===== config.mk =====
export PLATFORM = ihp-sg13g2
export DESIGN_NAME = wide_add_sequencer_flat
export DESIGN_NICKNAME = d
export VERILOG_FILES = /design/src/rtl/wide_add_sequencer_if.sv /design/src/rtl/wide_add_sequencer.sv /design/src/flat_wrapper.sv
export SDC_FILE = /design/constraint.sdc
export NUM_CORES = 1
export LEC_CHECK = 0
export BUFFER_PORTS_ARGS = -buffer_cell sg13g2_buf_1
export CAP_MARGIN = 10
export CORE_UTILIZATION = 41
export DETAILED_ROUTE_END_ITERATION = 10
export PLACE_DENSITY = 0.65
export SLEW_MARGIN = 10
export SYNTH_ARGS = -nofsm -noshare
export SYNTH_HDL_FRONTEND = slang
export SYNTH_SLANG_ARGS = --single-unit
export TNS_END_PERCENT = 10

===== constraint.sdc =====
create_clock -name clk -period 26.8 [get_ports clk]
set_input_delay 5.36 -clock clk [delete_from_list [all_inputs] [get_ports clk]]
set_output_delay 5.36 -clock clk [all_outputs]
set_load 0.01 [all_outputs]

===== src/rtl/wide_add_sequencer_if.sv =====
// Requester-side bundle for the wide add/subtract sequencer.
interface wide_add_sequencer_if #(
   parameter int WORDS = 4
);
   logic                  start;
   logic                  sub;
   logic [32*WORDS-1:0]   a;
   logic [32*WORDS-1:0]   b;
   logic                  busy;
   logic                  done;
   logic [32*WORDS-1:0]   result;
   logic                  cout;
   logic                  ovf;

   modport master (
      output start, sub, a, b,
      input  busy, done, result, cout, ovf
   );

   modport slave (
      input  start, sub, a, b,
      output busy, done, result, cout, ovf
   );
endinterface


===== src/rtl/wide_add_sequencer.sv =====
// 32*WORDS-bit add/sub built from one 32-bit CLA, one word per clock,
// least-significant word first with the carry held between words.
module addthirtytwobit (
   input  logic [31:0] i_a,
   input  logic [31:0] i_b,
   input  logic        i_cin,
   output logic [31:0] o_sum,
   output logic        o_cout
);
   always_comb begin
      logic [31:0] g;
      logic [31:0] p;
      logic [32:0] c;
      logic [7:0]  gg;
      logic [7:0]  gp;
      g  = i_a & i_b;
      p  = i_a ^ i_b;
      c  = '0;
      gg = '0;
      gp = '0;
      for (int j = 0; j < 8; j++) begin
         gp[j] = &p[4*j +: 4];
         gg[j] = g[4*j+3]
               | (p[4*j+3] & g[4*j+2])
               | (p[4*j+3] & p[4*j+2] & g[4*j+1])
               | (&p[4*j+1 +: 3] & g[4*j]);
      end
      c[0] = i_cin;
      // group carries look ahead; bits inside a nibble ripple
      for (int j = 0; j < 8; j++) begin
         c[4*j+4] = gg[j] | (gp[j] & c[4*j]);
         for (int k = 1; k < 4; k++)
            c[4*j+k] = g[4*j+k-1] | (p[4*j+k-1] & c[4*j+k-1]);
      end
      o_sum  = p ^ c[31:0];
      o_cout = c[32];
   end
endmodule

module wide_add_sequencer #(
   parameter int WORDS = 4
) (
   input  logic                 clk,
   input  logic                 rst,
   wide_add_sequencer_if.slave  bus
);
   localparam int IW = (WORDS > 1) ? $clog2(WORDS) : 1;
   localparam int N  = 32 * WORDS;

   typedef enum logic [1:0] {
      S_IDLE,
      S_RUN,
      S_DONE
   } state_t;

   state_t          r_state;
   state_t          w_next;
   logic [IW-1:0]   r_idx;
   logic            r_carry;
   logic            r_sub;
   logic [N-1:0]    r_a;
   logic [N-1:0]    r_b;
   logic [N-1:0]    r_result;
   logic            r_cout;
   logic            r_ovf;

   logic            w_accept;
   logic            w_last;
   logic [31:0]     w_aw;
   logic [31:0]     w_bw;
   logic [31:0]     w_sum;
   logic            w_co;

   assign w_accept = bus.start && (r_state != S_RUN);
   assign w_last   = (r_idx == IW'(WORDS - 1));
   assign w_aw     = r_a[32*r_idx +: 32];
   assign w_bw     = r_b[32*r_idx +: 32] ^ {32{r_sub}};

   addthirtytwobit u_add (
      .i_a    (w_aw),
      .i_b    (w_bw),
      .i_cin  (r_carry),
      .o_sum  (w_sum),
      .o_cout (w_co)
   );

   always_ff @(posedge clk or posedge rst) begin
      if (rst) r_state <= S_IDLE;
      else     r_state <= w_next;
   end

   always_comb begin
      w_next = r_state;
      unique case (r_state)
         S_IDLE:  if (bus.start) w_next = S_RUN;
         S_RUN:   if (w_last)    w_next = S_DONE;
         S_DONE:  w_next = bus.start ? S_RUN : S_IDLE;
         default: w_next = S_IDLE;
      endcase
   end

   always_ff @(posedge clk or posedge rst) begin
      if (rst) begin
         r_idx    <= '0;
         r_carry  <= 1'b0;
         r_sub    <= 1'b0;
         r_a      <= '0;
         r_b      <= '0;
         r_result <= '0;
         r_cout   <= 1'b0;
         r_ovf    <= 1'b0;
      end else if (w_accept) begin
         r_a     <= bus.a;
         r_b     <= bus.b;
         r_sub   <= bus.sub;
         r_idx   <= '0;
         r_carry <= bus.sub;
      end else if (r_state == S_RUN) begin
         r_result[32*r_idx +: 32] <= w_sum;
         r_carry <= w_co;
         if (w_last) begin
            r_cout <= w_co;
            // carry into bit 31 xor carry out of bit 31
            r_ovf  <= (w_aw[31] ^ w_bw[31] ^ w_sum[31]) ^ w_co;
         end else begin
            r_idx <= r_idx + 1'b1;
         end
      end
   end

   assign bus.busy   = (r_state == S_RUN);
   assign bus.done   = (r_state == S_DONE);
   assign bus.result = r_result;
   assign bus.cout   = r_cout;
   assign bus.ovf    = r_ovf;
endmodule


===== src/flat_wrapper.sv =====
// flat-port wrapper written by rule: the top's interface ports become plain ports
module wide_add_sequencer_flat 
#(
   parameter int WORDS = 4
)
  (clk, rst, bus_start, bus_sub, bus_a, bus_b, bus_busy, bus_done, bus_result, bus_cout, bus_ovf);
  wide_add_sequencer_if #(.WORDS(WORDS)) bus_i ();
  input  logic clk;
  input  logic rst;
  input wire logic [$bits(bus_i.start)-1:0] bus_start;
  input wire logic [$bits(bus_i.sub)-1:0] bus_sub;
  input wire logic [$bits(bus_i.a)-1:0] bus_a;
  input wire logic [$bits(bus_i.b)-1:0] bus_b;
  output wire logic [$bits(bus_i.busy)-1:0] bus_busy;
  output wire logic [$bits(bus_i.done)-1:0] bus_done;
  output wire logic [$bits(bus_i.result)-1:0] bus_result;
  output wire logic [$bits(bus_i.cout)-1:0] bus_cout;
  output wire logic [$bits(bus_i.ovf)-1:0] bus_ovf;
  assign bus_i.start = bus_start;
  assign bus_i.sub = bus_sub;
  assign bus_i.a = bus_a;
  assign bus_i.b = bus_b;
  assign bus_busy = bus_i.busy;
  assign bus_done = bus_i.done;
  assign bus_result = bus_i.result;
  assign bus_cout = bus_i.cout;
  assign bus_ovf = bus_i.ovf;
  wide_add_sequencer #(.WORDS(WORDS)) u_core (.clk(clk), .rst(rst), .bus(bus_i));
endmodule

==> results of run 1 <==
## cell families (layout without fill, tap and decap cells)
group,after synthesis,after routing,share of synthesized area [%]
compound gates,200,200,5.712
xor+xnor,74,74,3.221
buf+inv,141,650,4.042
flops,392,392,57.59
mux,340,340,22.33
simple gates,289,289,7.111
## worst max-delay path by stage
stage | cells past startpoint | end | slack [ns] | startpoint
2_1_floorplan | 1 | u_core.bus.cout | 14.64 | rst
3_3_place_gp | 10 | u_core.bus.result[10] | 19.33 | rst
3_5_place_dp | 10 | u_core.bus.result[8] | 19.29 | rst
4_1_cts | 10 | u_core.bus.result[8] | 19.63 | rst
5_1_grt | 10 | u_core.bus.result[8] | 19.47 | rst
6_report | 10 | u_core.bus.result[10] | 19.58 | rst
## final cells by class
cell class / instances / area [um2] / area share [%]
Sequential cell: 392 / 19200 / 49.06
Multi-Input combinational cell: 903 / 12800 / 32.69
Timing Repair Buffer: 554 / 4021 / 10.27
Clock buffer: 65 / 2948 / 7.532
Inverter: 31 / 174.2 / 0.4450
## cell usage in the layout (no fill, tap or decap), types with 10 or more instances in the layout
cell	instances
buf_16	65
a21oi_1	27
xor2_1	14
dfrbpq_1	392
nor2b_1	15
o21ai_1	147
mux2_1	276
mux4_1	64
nand2_1	143
nand2b_1	29
nand3_1	11
xnor2_1	60
nor2_1	34
or2_1	10
a22oi_1	11
inv_1	30
buf_1	554
and2_1	23
## worst reg2reg max path, delay by kind of cell (launching register included)
family                 cells  stage delay, ns
AOI/OAI and AO/OA          8            1.75
buffers and inverters      3            1.03
and+or+nand+nor            3            0.71
DFF                        1            0.21
muxes                      1            0.42
## flip-flops by register name, summed over array words and instances, names as in the netlist
name / flops
u_core.r_sub: 1
u_core.r_idx: 2
u_core.r_state: 2
u_core.bus.result: 128
u_core.bus.cout: 1
u_core.r_a: 128
u_core.r_b: 128
u_core.r_carry: 1
u_core.bus.ovf: 1
## per-stage QoR
| stage | utilization [%] | worst slack, ns |
|---|---|---|
| after CTS | 48.51 | 19.63 |
| after global routing | 48.51 | 19.47 |
| after global placement | 44.85 | 19.33 |
| after detailed placement | 44.85 | 19.29 |
| final | 48.51 | 19.58 |
| after floorplan | - | 14.64 |
## per-layer routing
layer / part of all wire, % / GRT usage (%) / up-vias
Metal3: 48 / 15.92 / 122
Metal2: 51 / 21.20 / 5775
Metal1: - / - / 6451
Metal5: 0 / 0 / -
Metal4: 1.0 / 0 / 0
==> out/metrics.cfg, run 1 <==
[cts]
cts_root_buffer=buf_16
cts_tree=done
cts_setup_buffers=0
clk_latency_ns=0.29
clock_sinks=392
cts_buffer_depth=3
cts.clk_slew.worst_paths_ns=0.02
h-tree-depth=3
hold_buffers=0
cts_buffers=58
cts_resized=0

[logic_synthesis]
ys_seq_area_share_pct=57.59
synth_seq_cells=392
syn_inst=1436
synthesis.area_um2=33350
syn_avg_cell_area_um2=23.22
synth_ff_type=dfrbpq_1
post-synth-top-count-cell=dfrbpq_1
yosysTopAreaCellShare_pct=57.59
synth_nets=1696
synth_largest_area_cell=dfrbpq_1
synth_common_cells=dfrbpq_1, mux2_1, o21ai_1
ys_warn_count=1
synth_cell_types=33
synth.area.top_cells=dfrbpq_1, mux2_1, mux4_1

[sta]
rsz0062_at_grt=false
skew_ns=0.01013
timing.final.crit_share_pct=26.96
period_needed_ns=7.224
tightest_slew_ns=0.5332
fin_setup_tns_ns=0
hold_slack_ns=0.2788
slew_violations=0
drv_fanout=0
slew_headroom_pct=78.74
setup_violations=0
hold_viol=0
fmax_mhz=138.4

[placed_design]
gp_congestion=0.5597
portBuffers=391
dpl.hpwl_um=59790
dp.cells=1880
placed_area_um2=36200

[floorplan]
initial_core_util_pct=41.33
row_count=75
pin_count=392
core_area_um2=80700
die_h_um=320.2
tap_cells=0
die_area_um2=102500
fp.dieW_um=320.2

[drt]
wire_per_inst_um=37.60
wl_um=73130
vias=12350
metal4_length_um=751
wl_metal3_um=35420
via_per_inst=6.349
drcViolationCount=0
dr.pass1.iters=4
drt_first_iter_violations=535
drtAntennaViolNets=0
wl_metal2_um=36960

[run]
cap_viol_max_count=0

[outcome]
outcome=completed

[worst_setup_path]
worst-path-buf-inv=10
required_ns=26.90
slowest_stage=buf_1
worst_ep_arrival_time_ns=7.32
crit_fanout=8
start_kind=input port
rr_endpoint=u_core.bus.result[28]
cpMostUsedCell=buf_1
cp-end-kind=async pin
crit_chain=buf_1 > inv_1 > buf_1 > buf_1 > buf_1 > buf_1 > buf_1 > buf_1 > buf_1 > buf_1
cpLargestDelayFamily=buffers and inverters
regToRegStartpoint=u_core.r_idx[0]
slowest_delay_ns=0.26
rrSetupSlack_ns=22.53
ff2ff_path_depth=15
crit_type=in -> async

[hold_path]
min_path_cells=2
hp-start=u_core.bus.result[30]
worstHoldPathType=reg -> reg
hold_end=u_core.bus.result[30]

[global_routing]
grt_pass1_wl_um=107400
grt_pass1_vias=13540
grt.overflow.total=0
antenna_found_initial=0
grt_max_degree=9
grt_usage_pct=9.173

[cells_and_area]
stdcell_count=1945
drive_gt1_share_pct=3.702
fin_nets=2200
area_growth_pct=17.38
fillCellCount=4410
diodes=0
final_area_um2=39140

Power of run 1 is left out: the tool's default activity adds up to more than one toggle a clock period on the data nets, which glitch-free logic cannot reach.
==> run 2, diff against run 1 <==
--- a/config.mk
+++ b/config.mk
@@ -9,7 +9,7 @@
 export CAP_MARGIN = 10
 export CORE_UTILIZATION = 41
 export DETAILED_ROUTE_END_ITERATION = 10
-export PLACE_DENSITY = 0.65
+export PLACE_DENSITY = 0.68
 export SLEW_MARGIN = 10
 export SYNTH_ARGS = -nofsm -noshare
 export SYNTH_HDL_FRONTEND = slang
==> constraint.sdc (replaced) <==
create_clock -name clk -period 6.3 [get_ports clk]
set_input_delay 1.26 -clock clk [delete_from_list [all_inputs] [get_ports clk]]
set_output_delay 1.26 -clock clk [all_outputs]
set_load 0.01 [all_outputs]
==> out/metrics.cfg, run 2 (synthesis results as in run 1) <==
[outcome]
outcome=completed  ; unchanged

[placed_design]
portBuffers=391  ; unchanged
dp.cells=1876  ; was 1880
gp_congestion=0.5609  ; was 0.5597
dpl.hpwl_um=61440  ; was 59790 um

[cells_and_area]
stdcell_count=1941  ; was 1945
diodes=0  ; unchanged
most-common-layout-cells=buf_1, dfrbpq_1, mux2_1, o21ai_1, nand2_1  ; unchanged
utilization_pct=48.48  ; was 48.51%
area_growth_pct=17.30  ; was 17.38%
final_common_cell=buf_1  ; unchanged
fin_nets=2196  ; was 2200
drive_gt1_share_pct=3.812  ; was 3.702%

[worst_setup_path]
crit_chain=buf_1 > buf_1 > buf_1 > mux4_1 > xor2_1 > nor3_1 > nand2b_2 > and3_1 > a221oi_1 > a221oi_1 > o21ai_1 > and4_1 > or4_1 > nand4_1 > o21ai_1  ; was buf_1 > inv_1 > buf_1 > buf_1 > buf_1 > buf_1 > buf_1 > buf_1 > buf_1 > buf_1
required_ns=6.44  ; was 26.90 ns
cp-end-kind=flip-flop  ; was async pin
worst_ep_arrival_time_ns=4.12  ; was 7.32 ns
slowest_stage=a221oi_1  ; was buf_1
start_kind=flip-flop  ; was input port
crit_fanout=8  ; unchanged
slowest_delay_ns=0.45  ; was 0.26 ns
crit_type=reg -> reg  ; was in -> async
cpMostUsedCell=buf_1  ; unchanged

[cts]
cts_tree=done  ; unchanged
clock_sinks=392  ; unchanged
cts_buffers=58  ; unchanged
clk_latency_ns=0.29  ; about the same
h-tree-depth=3  ; unchanged
cts_buffer_depth=3  ; unchanged
hold_buffers=0  ; unchanged
cts.clk_slew.worst_paths_ns=0.03  ; was 0.02 ns
cts_resized=0  ; unchanged
cts_root_buffer=buf_16  ; unchanged
cts_setup_buffers=0  ; unchanged

[floorplan]
fp.dieW_um=320.2  ; unchanged
pin_count=392  ; unchanged
die_area_um2=102500  ; unchanged
row_count=75  ; unchanged
core_area_um2=80700  ; unchanged
initial_core_util_pct=41.33  ; unchanged
tap_cells=0  ; unchanged
die_h_um=320.2  ; unchanged

[global_routing]
use_metal4_pct=0.07902  ; was 0%
grt_usage_pct=9.366  ; was 9.173%
grt.overflow.total=0  ; unchanged
grt_max_degree=9  ; unchanged
grt_pass1_wl_um=108500  ; was 107400 um
grt_pass1_vias=13550  ; was 13.54k
use_metal2_pct=21.77  ; was 21.20%
antenna_found_initial=0  ; unchanged
busiest_layer=Metal2  ; unchanged
gr-usage-metal3_pct=16.09  ; was 15.92%

[sta]
drv_fanout=0  ; unchanged
skew_ns=0.009069  ; was 0.01013 ns
fmax_mhz=251.5
rsz0062_at_grt=false  ; unchanged
timing.final.crit_share_pct=63.12
slew_headroom_pct=69.90  ; was 78.74%
tightest_slew_ns=0.7547  ; was 0.5332 ns
hold_viol=0  ; unchanged
fin_setup_tns_ns=0  ; unchanged
slew_violations=0  ; unchanged
period_needed_ns=3.976
hold_slack_ns=0.2780  ; was 0.2788 ns
setup_violations=0  ; unchanged

[drt]
via_per_inst=6.464  ; was 6.349
wl_metal2_um=37800  ; was 36960 um
dr.pass1.iters=4  ; unchanged
vias=12550  ; was 12.35k
wl_um=74940  ; was 73130 um
wl_metal3_um=35980  ; was 35420 um
drt_first_iter_violations=653  ; was 535
drtAntennaViolNets=0  ; unchanged
drcViolationCount=0  ; unchanged
metal4_length_um=1153  ; was 751 um
wire_per_inst_um=38.61  ; was 37.60 um

[run]
cap_viol_max_count=0  ; unchanged

[hold_path]
worstHoldPathType=reg -> reg  ; unchanged

[run 2: cell count changes in the layout (fill, tap and decap cells not counted)]
cell | before | now
buf_1 | 554 | 549
buf_2 | 0 | 1
inv_1 | 30 | 29
inv_2 | 0 | 1
[run 2: path summary, 6_finish.rpt]
| path | depth (start not counted) | slack, ns | startpoint | end |
|---|---|---|---|---|
| setup / recovery | 15 | 2.32 | u_core.r_idx[1] | u_core.bus.result[28] |
| min in group asynchronous | 2 | 1.31 | rst | u_core.bus.result[97] |
| max in group asynchronous | 8 | 3.58 | rst | u_core.r_a[74] |
| hold / removal | 2 | 0.28 | u_core.bus.result[35] | u_core.bus.result[35] |
| setup reg to reg | 15 | 2.32 | u_core.r_idx[1] | u_core.bus.result[28] |
| hold reg to reg | 2 | 0.28 | u_core.bus.result[35] | u_core.bus.result[35] |
[run 2: metrics by stage]
step | cell area (um2) | setup WS [ns]
CTS | 39120 | 2.289
detailed placement | 36170 | 2.304
global placement | 36170 | 2.466
floorplan | 33350 | 1.509
global route | 39120 | 1.931
finish | 39120 | 2.324
[run 2: worst max-delay path, delay by kind of cell (launching register included)]
family	cells	cell delay [ns]
flip-flops	1	0.31
AO/OA/AOI/OAI	4	1.15
XOR/XNOR	1	0.17
buffers and inverters	3	0.95
multiplexers	1	0.36
AND/OR/NAND/NOR	6	0.87
[run 2: metal layers]
metal	up-vias	part of all wire (%)
Metal5	-	0.0027
Metal4	2	1.5
Metal3	183	48
Metal2	5928	50
Metal1	6433	-
[run 2: layout make-up]
class,instances,area (um2)
clock buffer,65,2948
fill,4348,41580
sequential,392,19200
inverter,31,176.0
multi-input combinational,903,12800
timing repair buffer,550,3993
Power of run 2 is left out for the same reason.
==> run 3, diff against run 2 <==
--- a/config.mk
+++ b/config.mk
@@ -9,7 +9,7 @@
 export CAP_MARGIN = 10
 export CORE_UTILIZATION = 41
 export DETAILED_ROUTE_END_ITERATION = 10
-export PLACE_DENSITY = 0.68
+export PLACE_DENSITY = 0.65
 export SLEW_MARGIN = 10
 export SYNTH_ARGS = -nofsm -noshare
 export SYNTH_HDL_FRONTEND = slang
==> constraint.sdc (replaced) <==
create_clock -name clk -period 4.1 [get_ports clk]
set_input_delay 0.82 -clock clk [delete_from_list [all_inputs] [get_ports clk]]
set_output_delay 0.82 -clock clk [all_outputs]
set_load 0.01 [all_outputs]
==> out/metrics.cfg, run 3 (synthesis results as in run 1) <==
[outcome]
outcome=completed  ; unchanged

[worst_setup_path]
worst_ep_arrival_time_ns=3.60  ; was 4.12 ns
start_kind=flip-flop  ; unchanged
cp-end-kind=flip-flop  ; unchanged
crit_type=reg -> reg  ; unchanged
crit_fanout=7  ; was 8
required_ns=4.25  ; was 6.44 ns

[cells_and_area]
most-common-layout-cells=buf_1, dfrbpq_1, mux2_1, o21ai_1, nand2_1  ; unchanged
area_growth_pct=17.67  ; was 17.30%
fin_nets=2211  ; was 2196
final_common_cell=buf_1  ; unchanged
drive_gt1_share_pct=4.039  ; was 3.812%
diodes=0  ; unchanged

[drt]
vias=12470  ; was 12.55k
wire_per_inst_um=38.20  ; was 38.61 um
drt_first_iter_violations=617  ; was 653
drtAntennaViolNets=0  ; unchanged
wl_um=74720  ; was 74940 um
dr.pass1.iters=4  ; unchanged
drcViolationCount=0  ; unchanged
via_per_inst=6.375  ; was 6.464

[cts]
clk_latency_ns=0.29  ; about the same
hold_buffers=0  ; unchanged
cts_resized=0  ; unchanged
cts_root_buffer=buf_16  ; unchanged
clock_sinks=392  ; unchanged
cts_buffer_depth=3  ; unchanged
cts_setup_buffers=0  ; unchanged
cts_buffers=58  ; unchanged
h-tree-depth=3  ; unchanged
cts_tree=done  ; unchanged
cts.clk_slew.worst_paths_ns=0.03  ; about the same

[global_routing]
grt.overflow.total=0  ; unchanged
antenna_found_initial=0  ; unchanged
grt_pass1_wl_um=108800  ; was 108500 um
grt_max_degree=9  ; unchanged
grt_pass1_vias=13720  ; was 13.55k
grt_usage_pct=9.358  ; was 9.366%

[hold_path]
worstHoldPathType=reg -> reg  ; unchanged

[sta]
hold_viol=0  ; unchanged
rsz0062_at_grt=false  ; unchanged
fmax_mhz=289.8  ; was 251.5 MHz
tightest_slew_ns=0.5278  ; was 0.7547 ns
fin_setup_tns_ns=0  ; unchanged
drv_fanout=0  ; unchanged
slew_violations=0  ; unchanged
timing.final.crit_share_pct=84.16  ; was 63.12%
period_needed_ns=3.450  ; was 3.976 ns
slew_headroom_pct=78.95  ; was 69.90%
skew_ns=0.008626  ; was 0.009069 ns
setup_violations=0  ; unchanged

[run]
cap_viol_max_count=0  ; unchanged

[floorplan]
core_area_um2=80700  ; unchanged
pin_count=392  ; unchanged
die_h_um=320.2  ; unchanged
die_area_um2=102500  ; unchanged
tap_cells=0  ; unchanged
row_count=75  ; unchanged
fp.dieW_um=320.2  ; unchanged
initial_core_util_pct=41.33  ; unchanged

[placed_design]
dpl.hpwl_um=61870  ; was 61440 um
gp_congestion=0.5642  ; was 0.5609
portBuffers=391  ; unchanged

run 3: critical path: stages (launching register included):
cell      delay [ns]
dfrbpq_1        0.26
buf_1           0.25
buf_1           0.30
mux4_1          0.39
xor2_1          0.18
nor3_1          0.07
nand2b_2        0.12
and3_1          0.08
a221oi_1        0.35
a221oi_1        0.36
o21ai_1         0.15
and4_1          0.25
or4_1           0.13
nand4_1         0.26
o21ai_1         0.15
run 3: cell type report:
class	instances	area, um2
Clock buffer	65	2948
Fill cell	4397	41460
Inverter	31	179.6
Multi-Input combinational cell	903	12800
Sequential cell	392	19200
Timing Repair Buffer	565	4111
run 3: metal layers:
| metal | wire, um | global-route usage, % | up-vias |
|---|---|---|---|
| Metal1 | - | - | 6472 |
| Metal2 | 37400 | 21.48 | 5878 |
| Metal3 | 36410 | 16.27 | 120 |
| Metal4 | 913 | 0.09981 | 0 |
| Metal5 | 0 | 0 | - |
run 3: path summary, 6_finish.rpt:
path,cells past startpoint,slack (ns),endpoint,start
hold reg to reg,2,0.28,u_core.bus.result[58],u_core.bus.result[58]
max in group asynchronous,7,2.19,u_core.bus.result[14],rst
setup reg to reg,14,0.65,u_core.bus.result[124],u_core.r_idx[1]
setup / recovery,14,0.65,u_core.bus.result[124],u_core.r_idx[1]
hold / removal,2,0.28,u_core.bus.result[58],u_core.bus.result[58]
min in group asynchronous,3,0.96,u_core.r_b[29],rst
run 3: through the flow:
step	utilization, %	setup slack, ns	cells	cell area (um2)	hold slack, ns
finish	48.63	0.6496	1956	39240	0.2778
global route	48.63	0.1471	1956	39240	0.2927
CTS	48.63	0.5336	1956	39240	0.2813
detailed placement	44.97	0.5673	1891	36290	0.2742
global placement	44.97	0.6940	1891	36290	0.2702
floorplan	-	1.378	1436	33350	0.2877
Power of run 3 is left out for the same reason.
